File: config.mk
export PLATFORM = ihp-sg13g2
export DESIGN_NAME = input_conditioner
export DESIGN_NICKNAME = d
export VERILOG_FILES = /design/src/rtl/tetris_pkg.sv /design/src/rtl/debounce_channel.sv /design/src/rtl/input_conditioner.sv
export SDC_FILE = /design/constraint.sdc
export NUM_CORES = 1
export LEC_CHECK = 0
export BUFFER_PORTS_ARGS = -buffer_cell sg13g2_buf_2
export CORE_ASPECT_RATIO = 1.5
export CORE_MARGIN = 20
export CORE_UTILIZATION = 55
export DETAILED_ROUTE_END_ITERATION = 6
export PLACE_DENSITY_LB_ADDON = 0.3
export SETUP_SLACK_MARGIN = 0.1
export SLEW_MARGIN = 0
export SYNTH_ARGS = -nofsm -noshare
export SYNTH_HDL_FRONTEND = slang
export SYNTH_SLANG_ARGS = --single-unit
File: constraint.sdc
create_clock -name CLOCK_50 -period 1.3 [get_ports CLOCK_50]
set_clock_uncertainty 0.1 [all_clocks]
set_input_delay 0.26 -clock CLOCK_50 [delete_from_list [all_inputs] [get_ports CLOCK_50]]
set_output_delay 0.26 -clock CLOCK_50 [all_outputs]
set_load 0.03 [all_outputs]
File: src/rtl/tetris_pkg.sv
// Shared timing defaults and DAS state encoding for the tetris input front end.
package tetris_pkg;

  localparam int CLK_HZ        = 50000000;
  localparam int DEBOUNCE_MS   = 20;
  localparam int DAS_DELAY_MS  = 250;
  localparam int DAS_RATE_MS   = 50;
  localparam int CYCLES_PER_MS = CLK_HZ / 1000;

  typedef enum logic [1:0] {
    IDLE   = 2'd0,
    DELAY  = 2'd1,
    REPEAT = 2'd2
  } das_state_t;

endpackage

File: src/rtl/debounce_channel.sv
// One key channel: 2-flop synchronizer, stable-count debouncer and press one-shot.
// With INPUT_AUTO_REPEAT_EN defined, channels with REPEAT_ALLOW != 0 also get the DAS repeat FSM.
module debounce_channel
  import tetris_pkg::*;
#(
  parameter int DEBOUNCE_CYCLES = 4,
  parameter int DAS_DELAY       = 8,
  parameter int DAS_RATE        = 3,
  parameter int REPEAT_ALLOW    = 0
) (
  input  logic i_clk,
  input  logic i_rst_n,
  input  logic i_key_n,
  output logic o_pulse
);

  localparam int               DB_CW   = $clog2(DEBOUNCE_CYCLES + 1);
  localparam logic [DB_CW-1:0] DB_LAST = DB_CW'(DEBOUNCE_CYCLES - 1);

  logic             r_sync_p0;
  logic             r_sync_p1;
  logic             r_db;
  logic [DB_CW-1:0] r_db_cnt;
  logic             r_pulse;
  logic             w_pressed;
  logic             w_accept;
  logic             w_db_nxt;
  logic             w_press;
  logic             w_rep;

  // Stage p0/p1: metastability synchronizer, idles at released (1)
  always_ff @(posedge i_clk) begin
    if (!i_rst_n) begin
      r_sync_p0 <= 1'b1;
      r_sync_p1 <= 1'b1;
    end else begin
      r_sync_p0 <= i_key_n;
      r_sync_p1 <= r_sync_p0;
    end
  end

  assign w_pressed = ~r_sync_p1;
  assign w_accept  = (w_pressed != r_db) && (r_db_cnt == DB_LAST);
  assign w_db_nxt  = w_accept ? w_pressed : r_db;
  assign w_press   = w_accept & w_pressed;

  // Debouncer: any sample that agrees with the accepted level restarts the count
  always_ff @(posedge i_clk) begin
    if (!i_rst_n) begin
      r_db     <= 1'b0;
      r_db_cnt <= '0;
    end else begin
      r_db <= w_db_nxt;
      if ((w_pressed == r_db) || w_accept) begin
        r_db_cnt <= '0;
      end else begin
        r_db_cnt <= r_db_cnt + DB_CW'(1);
      end
    end
  end

`ifdef INPUT_AUTO_REPEAT_EN
  localparam int                DAS_MAX   = (DAS_DELAY > DAS_RATE) ? DAS_DELAY : DAS_RATE;
  localparam int                DAS_CW    = $clog2(DAS_MAX + 1);
  localparam logic [DAS_CW-1:0] DLY_LAST  = DAS_CW'(DAS_DELAY - 1);
  localparam logic [DAS_CW-1:0] RATE_LAST = DAS_CW'(DAS_RATE - 1);

  das_state_t        r_state;
  das_state_t        w_state_nxt;
  logic [DAS_CW-1:0] r_das_cnt;
  logic [DAS_CW-1:0] w_das_cnt_nxt;

  always_ff @(posedge i_clk) begin
    if (!i_rst_n) begin
      r_state   <= IDLE;
      r_das_cnt <= '0;
    end else begin
      r_state   <= w_state_nxt;
      r_das_cnt <= w_das_cnt_nxt;
    end
  end

  // Release is judged on the next debounced level so the FSM leaves in the same edge
  always_comb begin
    w_state_nxt   = r_state;
    w_das_cnt_nxt = r_das_cnt;
    w_rep         = 1'b0;
    case (r_state)
      IDLE: begin
        if (w_press && (REPEAT_ALLOW != 0)) begin
          w_state_nxt   = DELAY;
          w_das_cnt_nxt = '0;
        end
      end
      DELAY: begin
        if (!w_db_nxt) begin
          w_state_nxt   = IDLE;
          w_das_cnt_nxt = '0;
        end else if (r_das_cnt == DLY_LAST) begin
          w_rep         = 1'b1;
          w_state_nxt   = REPEAT;
          w_das_cnt_nxt = '0;
        end else begin
          w_das_cnt_nxt = r_das_cnt + DAS_CW'(1);
        end
      end
      REPEAT: begin
        if (!w_db_nxt) begin
          w_state_nxt   = IDLE;
          w_das_cnt_nxt = '0;
        end else if (r_das_cnt == RATE_LAST) begin
          w_rep         = 1'b1;
          w_das_cnt_nxt = '0;
        end else begin
          w_das_cnt_nxt = r_das_cnt + DAS_CW'(1);
        end
      end
      default: begin
        w_state_nxt   = IDLE;
        w_das_cnt_nxt = '0;
      end
    endcase
  end
`else
  logic w_unused_cfg;

  assign w_rep        = 1'b0;
  assign w_unused_cfg = (DAS_DELAY != 0) ^ (DAS_RATE != 0) ^ (REPEAT_ALLOW != 0);
`endif

  // Stage p2: registered output pulse
  always_ff @(posedge i_clk) begin
    if (!i_rst_n) begin
      r_pulse <= 1'b0;
    end else begin
      r_pulse <= w_press | w_rep;
    end
  end

  assign o_pulse = r_pulse;

endmodule

File: src/rtl/input_conditioner.sv
// Front end for gamelogic: turns raw active-low buttons into one-cycle move/rotate pulses.
// Optional macro INPUT_AUTO_REPEAT_EN adds DAS auto-repeat on left and right.
module input_conditioner
  import tetris_pkg::*;
#(
  parameter int DEBOUNCE_CYCLES = CYCLES_PER_MS * DEBOUNCE_MS,
  parameter int DAS_DELAY       = CYCLES_PER_MS * DAS_DELAY_MS,
  parameter int DAS_RATE        = CYCLES_PER_MS * DAS_RATE_MS
) (
  input  logic CLOCK_50,
  input  logic resetn,
  input  logic key_left_n,
  input  logic key_right_n,
  input  logic key_rot_n,
  output logic left_final,
  output logic right_final,
  output logic rot_final
);

  debounce_channel #(
    .DEBOUNCE_CYCLES(DEBOUNCE_CYCLES),
    .DAS_DELAY      (DAS_DELAY),
    .DAS_RATE       (DAS_RATE),
    .REPEAT_ALLOW   (1)
  ) u_left (
    .i_clk  (CLOCK_50),
    .i_rst_n(resetn),
    .i_key_n(key_left_n),
    .o_pulse(left_final)
  );

  debounce_channel #(
    .DEBOUNCE_CYCLES(DEBOUNCE_CYCLES),
    .DAS_DELAY      (DAS_DELAY),
    .DAS_RATE       (DAS_RATE),
    .REPEAT_ALLOW   (1)
  ) u_right (
    .i_clk  (CLOCK_50),
    .i_rst_n(resetn),
    .i_key_n(key_right_n),
    .o_pulse(right_final)
  );

  // Rotate never auto-repeats
  debounce_channel #(
    .DEBOUNCE_CYCLES(DEBOUNCE_CYCLES),
    .DAS_DELAY      (DAS_DELAY),
    .DAS_RATE       (DAS_RATE),
    .REPEAT_ALLOW   (0)
  ) u_rot (
    .i_clk  (CLOCK_50),
    .i_rst_n(resetn),
    .i_key_n(key_rot_n),
    .o_pulse(rot_final)
  );

endmodule

# Yosys cells after proc, flatten, opt, wreduce, memory -nomap -nowiden
# Cells that the tools add are included.
# W data, S select, Z words.
# op_classes
n_addsub,3
multipliers,0
div_mod_pow,0
n_lt_le_gt_ge,0
eq_ne,9
n_shift,0
mux,0
bitwise,7
n_reduce_logical,9
# ops
op,n
$add A20 B1 Y20 const B,3
$eq A20 B20 Y1 const B,3
$reduce_or A2 Y1,3
$not A1 Y1,4
$and A1 B1 Y1,3
$eq A1 B1 Y1,3
$logic_and A1 B1 Y1,3
$logic_or A1 B1 Y1,3
$ne A1 B1 Y1,3
# word_totals
register_bits,72
latchBits,0
ramBits,0
mem_bits_ro,0
in_bits,5
output_inout_bits,3
wordCells,43
memories,0

# Depth between registers and ports, before layout
# Gate-level depths: netlist (run 1).
# logic_depth
depth_word,5
depth_mapped,7
ltp_nobuf,4

# Cells and area by module
# A second synthesis (run 1) with hierarchy kept.
# unflattened
hier_cells,369
hier_area_um2,6602.6
# by_module_without_submodules
mod,instances,cells_each,area_each_um2,seq_area_each_um2
debounce_channel,3,123,2200.9,1175.7

# Worst setup path after synthesis (run 1)
# No wires, ideal clock.
# synth_path
kind,register -> register
from,register u_left.r_db_cnt[0]
to,register u_left.r_db
setup_ns,0.122
arrival_ns,1.048
t_required_ns,1.078
path_slack_ns,0.030
stages_incl_launch_ff,6
path_buffers,1
synth_period_minus_slack_ns,1.270
path_cell_list,dfrbpq_1 -> nand4_1 -> buf_4 -> or2_1 -> nor4_2 -> mux2_1
# synth_between
elab_chain_len,2
# synth_lines
element,line_no,source
from (decl),debounce_channel.sv:23,logic [DB_CW-1:0] r_db_cnt;
from (signal assigned),debounce_channel.sv:57,r_db_cnt <= r_db_cnt + DB_CW'(1);
$eq A20 B20 Y1,debounce_channel.sv:43,assign w_accept = (w_pressed != r_db) && (r_db_cnt == DB_LAST);
$logic_and A1 B1 Y1,debounce_channel.sv:43,
to (signal assigned),debounce_channel.sv:53,r_db <= w_db_nxt;
to (decl),debounce_channel.sv:22,logic r_db;
# Every way passes these cells.
# A chain may end at the register's enable or synchronous reset.

# Worst setup path after layout (run 1)
# layout_path
from,register u_rot.r_db_cnt[6]
to,register u_rot.r_db_cnt[17]
# layout_between
elab_chain_len,4
word_cells_on_any_way,5
cone_classes,add/sub: 1; eq/ne: 1; reduce/logical: 3
# layout_lines
element,line_no
from (decl),debounce_channel.sv:23
from (signal assigned),debounce_channel.sv:57
"parallel branches: the longest is 4 deep, another holds $add A20 B1 Y20",n/a
# Parallel ways; which one is timed is not known.

==> results.toml, run 1 <==
[status]
outcome = "complete, but fails checks"
violations = "fanout limit"

[setup_path]
end_kind = "flop"
cp.arrival_ns = 1.35
r2r-end = "u_rot.r_db_cnt[17]"
r2r_setup_slack_ns = 0.04
start_kind = "flop"
path_max_fanout = 4
cp.required_ns = 1.40
r2r-start = "u_rot.r_db_cnt[6]"
r2r_cells = 6
criticalPathCategory = "reg -> reg"

[routing]
first_pass_iters = 4
wl_per_cell_microns = 21.1
vias_per_cell = 5.73
antenna_left = 0
route.vias.total = 3205
wirelength_microns = 11800
drtIter0Drc = 249
drc = 0

[clock_network]
tritoncts = "built"
numCtsBuffers = 17
clockBufferDepth = 2
insertion_delay_ns = 0.33
h-tree-depth = 4
cts_sinks = 72
path_clk_slew_ns = 0.03
clockRootBuffer = "buf_4"

[final_layout]
fillers = 507
antenna_cells = 0
reg_top3 = "u_left.r_db_cnt: 20 flops, u_right.r_db_cnt: 20 flops, u_rot.r_db_cnt: 20 flops"
drive_gt1_share_pct = 17.9
syn_to_final_growth_pct = 29.1
nets = 552

[global_route]
grt_use_total_pct = 6.64
antenna_found_initial = 0
grt_max_degree = 17
grt_pass1_vias = 2947
gr-total-overflow = 0
grt_first_pass_wirelength_microns = 17500

[sta]
slew_headroom_pct = 90.7
drv_fanout = 1
rsz0062_at_grt = "yes"
worst_pin_slew_ns = 0.234
max_freq_mhz = 796
period_needed_ns = 1.26
setup_tns_ns = 0
setup_viol = 0
hold_viol = 0
slew_viol_final = 0
period_share_pct = 96.6

[floorplan]
fp.dieW_microns = 130
die_area_sq_um = 22800
initial_utilization_pct = 56.5
design.core.area_sq_um = 11900
ios = 8
taps = 0
rows = 35
fp.dieH_microns = 175

[yosys]
muxShareOfSynthArea_pct = 0.270
synth_compound_area_share_pct = 4.65
synth.area.top_cells = "dfrbpq_1, xnor2_1, nor3_1"
synth_top_area_cell = "dfrbpq_1"
synth_area_sq_um = 6710
synth.top_cell.area_share_pct = 52.5
yosys_warnings = 1
netlist_top_cells_count = "dfrbpq_1, nor3_1, xnor2_1"
ys.flop_type = "dfrbpq_1"
seq_area_frac_synth_pct = 52.5
synth_cell_types = 28
synth_seq_cells = 72
synthCells = 375
yosysMostFrequentCell = "dfrbpq_1"
synth_simple_gate_area_share_pct = 27.8
synth_comb_area_leader = "simple AND/OR/NAND/NOR gates"
avgSynthCellArea_sq_um = 17.9
synth_xor_area_share_pct = 10.4

[power]
ir_drop_mv = 5.80
power_per_cell_area_nw_per_um2 = 539
p_leak_nw = 252
power_w = 0.00467

[min_path]
hold_depth = 3
hp-class = "in -> reg"
holdPathEnd = "u_rot.r_db_cnt[16]"
min-delay-start = "resetn"

[job]
maxCapViolCount = 0

[placed_design]
hpwl_microns = 7490
place_congestion = 0.484
portBuffers = 7
-- placed cells by master (no fill, tap or decap), types with 10 or more instances in the layout --
| cell type | count |
|---|---|
| buf_1 | 74 |
| nor4_2 | 12 |
| nand4_1 | 15 |
| inv_1 | 27 |
| xor2_1 | 10 |
| nand3_1 | 18 |
| tiehi | 72 |
| dfrbpq_1 | 48 |
| dfrbpq_2 | 24 |
| xnor2_1 | 38 |
| nor3_1 | 50 |
| o21ai_1 | 12 |
| nand2b_1 | 11 |
| buf_2 | 22 |
| buf_8 | 20 |
| nand2_1 | 20 |
| a221oi_1 | 14 |
-- cells by family (layout without fill, tap and decap cells) --
group | Yosys count | count (layout)
DFF | 72 | 72
AOI/OAI and AO/OA | 26 | 26
buffers and inverters | 38 | 151
muxes | 1 | 1
other | 1 | 72
and+or+nand+nor | 189 | 189
xor gates and xnor gates | 48 | 48
-- final cells by class --
type | count | area [sq um] | area share [%]
multi-input combinational | 264 | 3060 | 35.4
tie | 72 | 523 | 6.03
inverter | 19 | 103 | 1.19
clock inverter | 8 | 43.5 | 0.503
timing repair buffer | 101 | 925 | 10.7
sequential | 72 | 3570 | 41.2
clock buffer | 23 | 435 | 5.03
-- power breakdown --
| group | internal (W) | switching, W |
|---|---|---|
| Clock | 0.000996 | 0.000611 |
| Combinational | 0.0000177 | 0.0000447 |
| Sequential | 0.00299 | 0.00000350 |
| Total | 0.00401 | 0.000659 |
-- layer usage --
metal / routed length (microns) / share of wire [%] / GRT usage, %
Metal5: 0 / 0 / 0
Metal4: 587 / 5.0 / 0.166
Metal3: 4040 / 34 / 8.06
Metal2: 7180 / 61 / 20.1
-- stage by stage --
| step | setup WS (ns) | hold slack, ns | cells | util [%] | area [sq um] |
|---|---|---|---|---|---|
| finish | 0.0440 | 0.137 | 559 | 73.0 | 8660 |
| global route | -0.00776 | 0.130 | 559 | 73.0 | 8660 |
| CTS | 0.0890 | 0.128 | 523 | 68.6 | 8140 |
| detailed placement | 0.0174 | 0.156 | 480 | 63.0 | 7480 |
| global placement | 0.0908 | 0.158 | 480 | 63.0 | 7480 |
| floorplan | 0.105 | 0.153 | 446 | - | 7250 |
-- worst max-delay path, cell delays in order, from the launching register on --
cell and delay (ns):
dfrbpq_2 0.20, nand4_1 0.13, buf_2 0.12, or4_1 0.25, buf_1 0.11, o21ai_1 0.12
a221oi_1 0.10
-- how the worst max path moves through the flow --
stage,slack (ns),to,cells after the start,start
floorplan,0.10,u_left.r_db,5,u_left.r_db_cnt[3]
global route,-0.008,u_rot.r_db_cnt[17],6,u_rot.r_db_cnt[6]
CTS,0.09,u_rot.r_db_cnt[17],6,u_rot.r_db_cnt[2]
global placement,0.09,u_right.r_db_cnt[9],5,u_right.r_db_cnt[7]
finish,0.04,u_rot.r_db_cnt[17],6,u_rot.r_db_cnt[6]
detailed placement,0.02,u_right.r_db_cnt[9],5,u_right.r_db_cnt[7]
-- what timing repair did --
item                                    4_1_cts  5_1_grt
endpoints found under the setup margin       39       57
setup buffers                                 9       36
hold buffers                                  3        0
pin swaps                                     8       31
endpoints found under the hold margin         3        0
gates resized for setup                      16       49
(Power assumes the default switching activity.)
==> inputs of run 2 (changes only) <==
MAX_ROUTING_LAYER = Metal4   (was not set)
==> results.toml, run 2 (synthesized netlist as in run 1, its figures left out) <==
[floorplan]
ios = 8
taps = 0
rows = 35
fp.dieW_microns = 130
die_area_sq_um = 22800
initial_utilization_pct = 56.5
fp.dieH_microns = 175
design.core.area_sq_um = 11900

[setup_path]
r2r_setup_slack_ns = 0.09
end_kind = "flop"
start_kind = "flop"
cp.arrival_ns = 1.30
cp_slowest_cell = "dfrbpq_2"
crit_buf_inv = 2
crit_path_start = "u_rot.r_db_cnt[6]"
r2r-start = "u_rot.r_db_cnt[6]"
cp.required_ns = 1.39
critPathTopFamily = "simple AND/OR/NAND/NOR gates"
cp_cell_sequence = "nand4_1 -> buf_2 -> buf_1 -> nor3_2 -> nand4_1 -> a221oi_1"
cpPeakStageDelay_ns = 0.20
cp_common_cell = "nand4_1"
path_max_fanout = 4
criticalPathCategory = "reg -> reg"

[clock_network]
path_clk_slew_ns = 0.03
insertion_delay_ns = 0.33
clockBufferDepth = 2
tritoncts = "built"
numCtsBuffers = 17
cts_sinks = 72
clockRootBuffer = "buf_4"
h-tree-depth = 4

[final_layout]
nets = 557
fillers = 502
layout_common_cells = "buf_1, tiehi, nor3_1"
layout_commonest_cell = "buf_1"
antenna_cells = 0
drive_gt1_share_pct = 17.7
reg_top3 = "u_left.r_db_cnt: 20 flops, u_right.r_db_cnt: 20 flops, u_rot.r_db_cnt: 20 flops"
syn_to_final_growth_pct = 29.1

[sta]
slew_viol_final = 0
rsz0062_at_grt = "yes"
slew_headroom_pct = 91.4
max_freq_mhz = 825
period_share_pct = 93.3
hold_viol = 0
worst_pin_slew_ns = 0.217
drv_fanout = 1
setup_tns_ns = 0
setup_viol = 0
period_needed_ns = 1.21
hold_ws_ns = 0.138

[routing]
first_pass_iters = 4
wl_per_cell_microns = 20.4
drtIter0Drc = 199
wirelength_microns = 11500
drc = 0
vias_per_cell = 5.68
route.vias.total = 3204
antenna_left = 0

[power]
ir_drop_mv = 4.95
power_w = 0.00466
power_per_cell_area_nw_per_um2 = 538
p_leak_nw = 252

[min_path]
min-delay-start = "resetn"
hp-class = "in -> reg"

[placed_design]
portBuffers = 7
place_congestion = 0.595
hpwl_microns = 7490

[global_route]
antenna_found_initial = 0
grt_first_pass_wirelength_microns = 17600
grt_max_degree = 17
grt_pass1_vias = 2963
gr-total-overflow = 0
grt_use_total_pct = 9.25

[status]
outcome = "complete, but fails checks"
violations = "fanout limit"

[job]
maxCapViolCount = 0
-- run 2: per-stage QoR --
stage	worst slack, ns	instance area [sq um]	std cells	utilization, %
5_1_grt	0.0284	8670	564	73.0
3_5_place_dp	0.0174	7480	480	63.0
6_report	0.0874	8670	564	73.0
4_1_cts	0.0890	8140	523	68.6
3_3_place_gp	0.0908	7480	480	63.0
2_1_floorplan	0.105	7250	446	-
-- run 2: repair_timing --
item / in CTS / in global routing
resized for setup: 16 / 49
pin swaps: 8 / 30
setup buffers: 9 / 41
endpoints found under the setup margin: 39 / 57
hold endpoints to repair: 3 / 0
hold buffers: 3 / 0
-- run 2: area by class of cell --
| type | count | area (sq um) | share of cell area, % |
|---|---|---|---|
| Sequential cell | 72 | 3570 | 41.2 |
| Multi-Input combinational cell | 264 | 3060 | 35.3 |
| Timing Repair Buffer | 106 | 924 | 10.7 |
| Tie cell | 72 | 523 | 6.03 |
| Clock buffer | 23 | 435 | 5.03 |
| Inverter | 19 | 103 | 1.19 |
| Clock inverter | 8 | 43.5 | 0.503 |
-- run 2: path summary, 6_finish.rpt --
| kind | depth (start not counted) | endpoint |
|---|---|---|
| worst max-delay path | 6 | u_rot.r_db_cnt[17] |
| worst min-delay path | 3 | u_rot.r_db_cnt[16] |
| worst max register to register | 6 | u_rot.r_db_cnt[17] |
| worst min register to register | 1 | u_right.r_sync_p1 |
-- run 2: worst min-delay path: stages --
cell and delay [ns]:
buf_2 0.09, nand2_1 0.12, nor3_1 0.06
-- run 2: metal layers --
layer   vias up  GRT usage (%)  routed length, microns  share of wire [%]
Metal1     1698              -                       -                  -
Metal2     1410           19.7                    7030                 61
Metal3       96           8.21                    4000                 35
Metal4        0          0.166                     480                4.2
Metal5        -              -                       0                  0
-- run 2: power by group --
part	switching [W]	total [W]	internal, W
Sequential	0.00000353	0.00300	0.00299
Combinational	0.0000448	0.0000626	0.0000177
Clock	0.000607	0.00160	0.000996
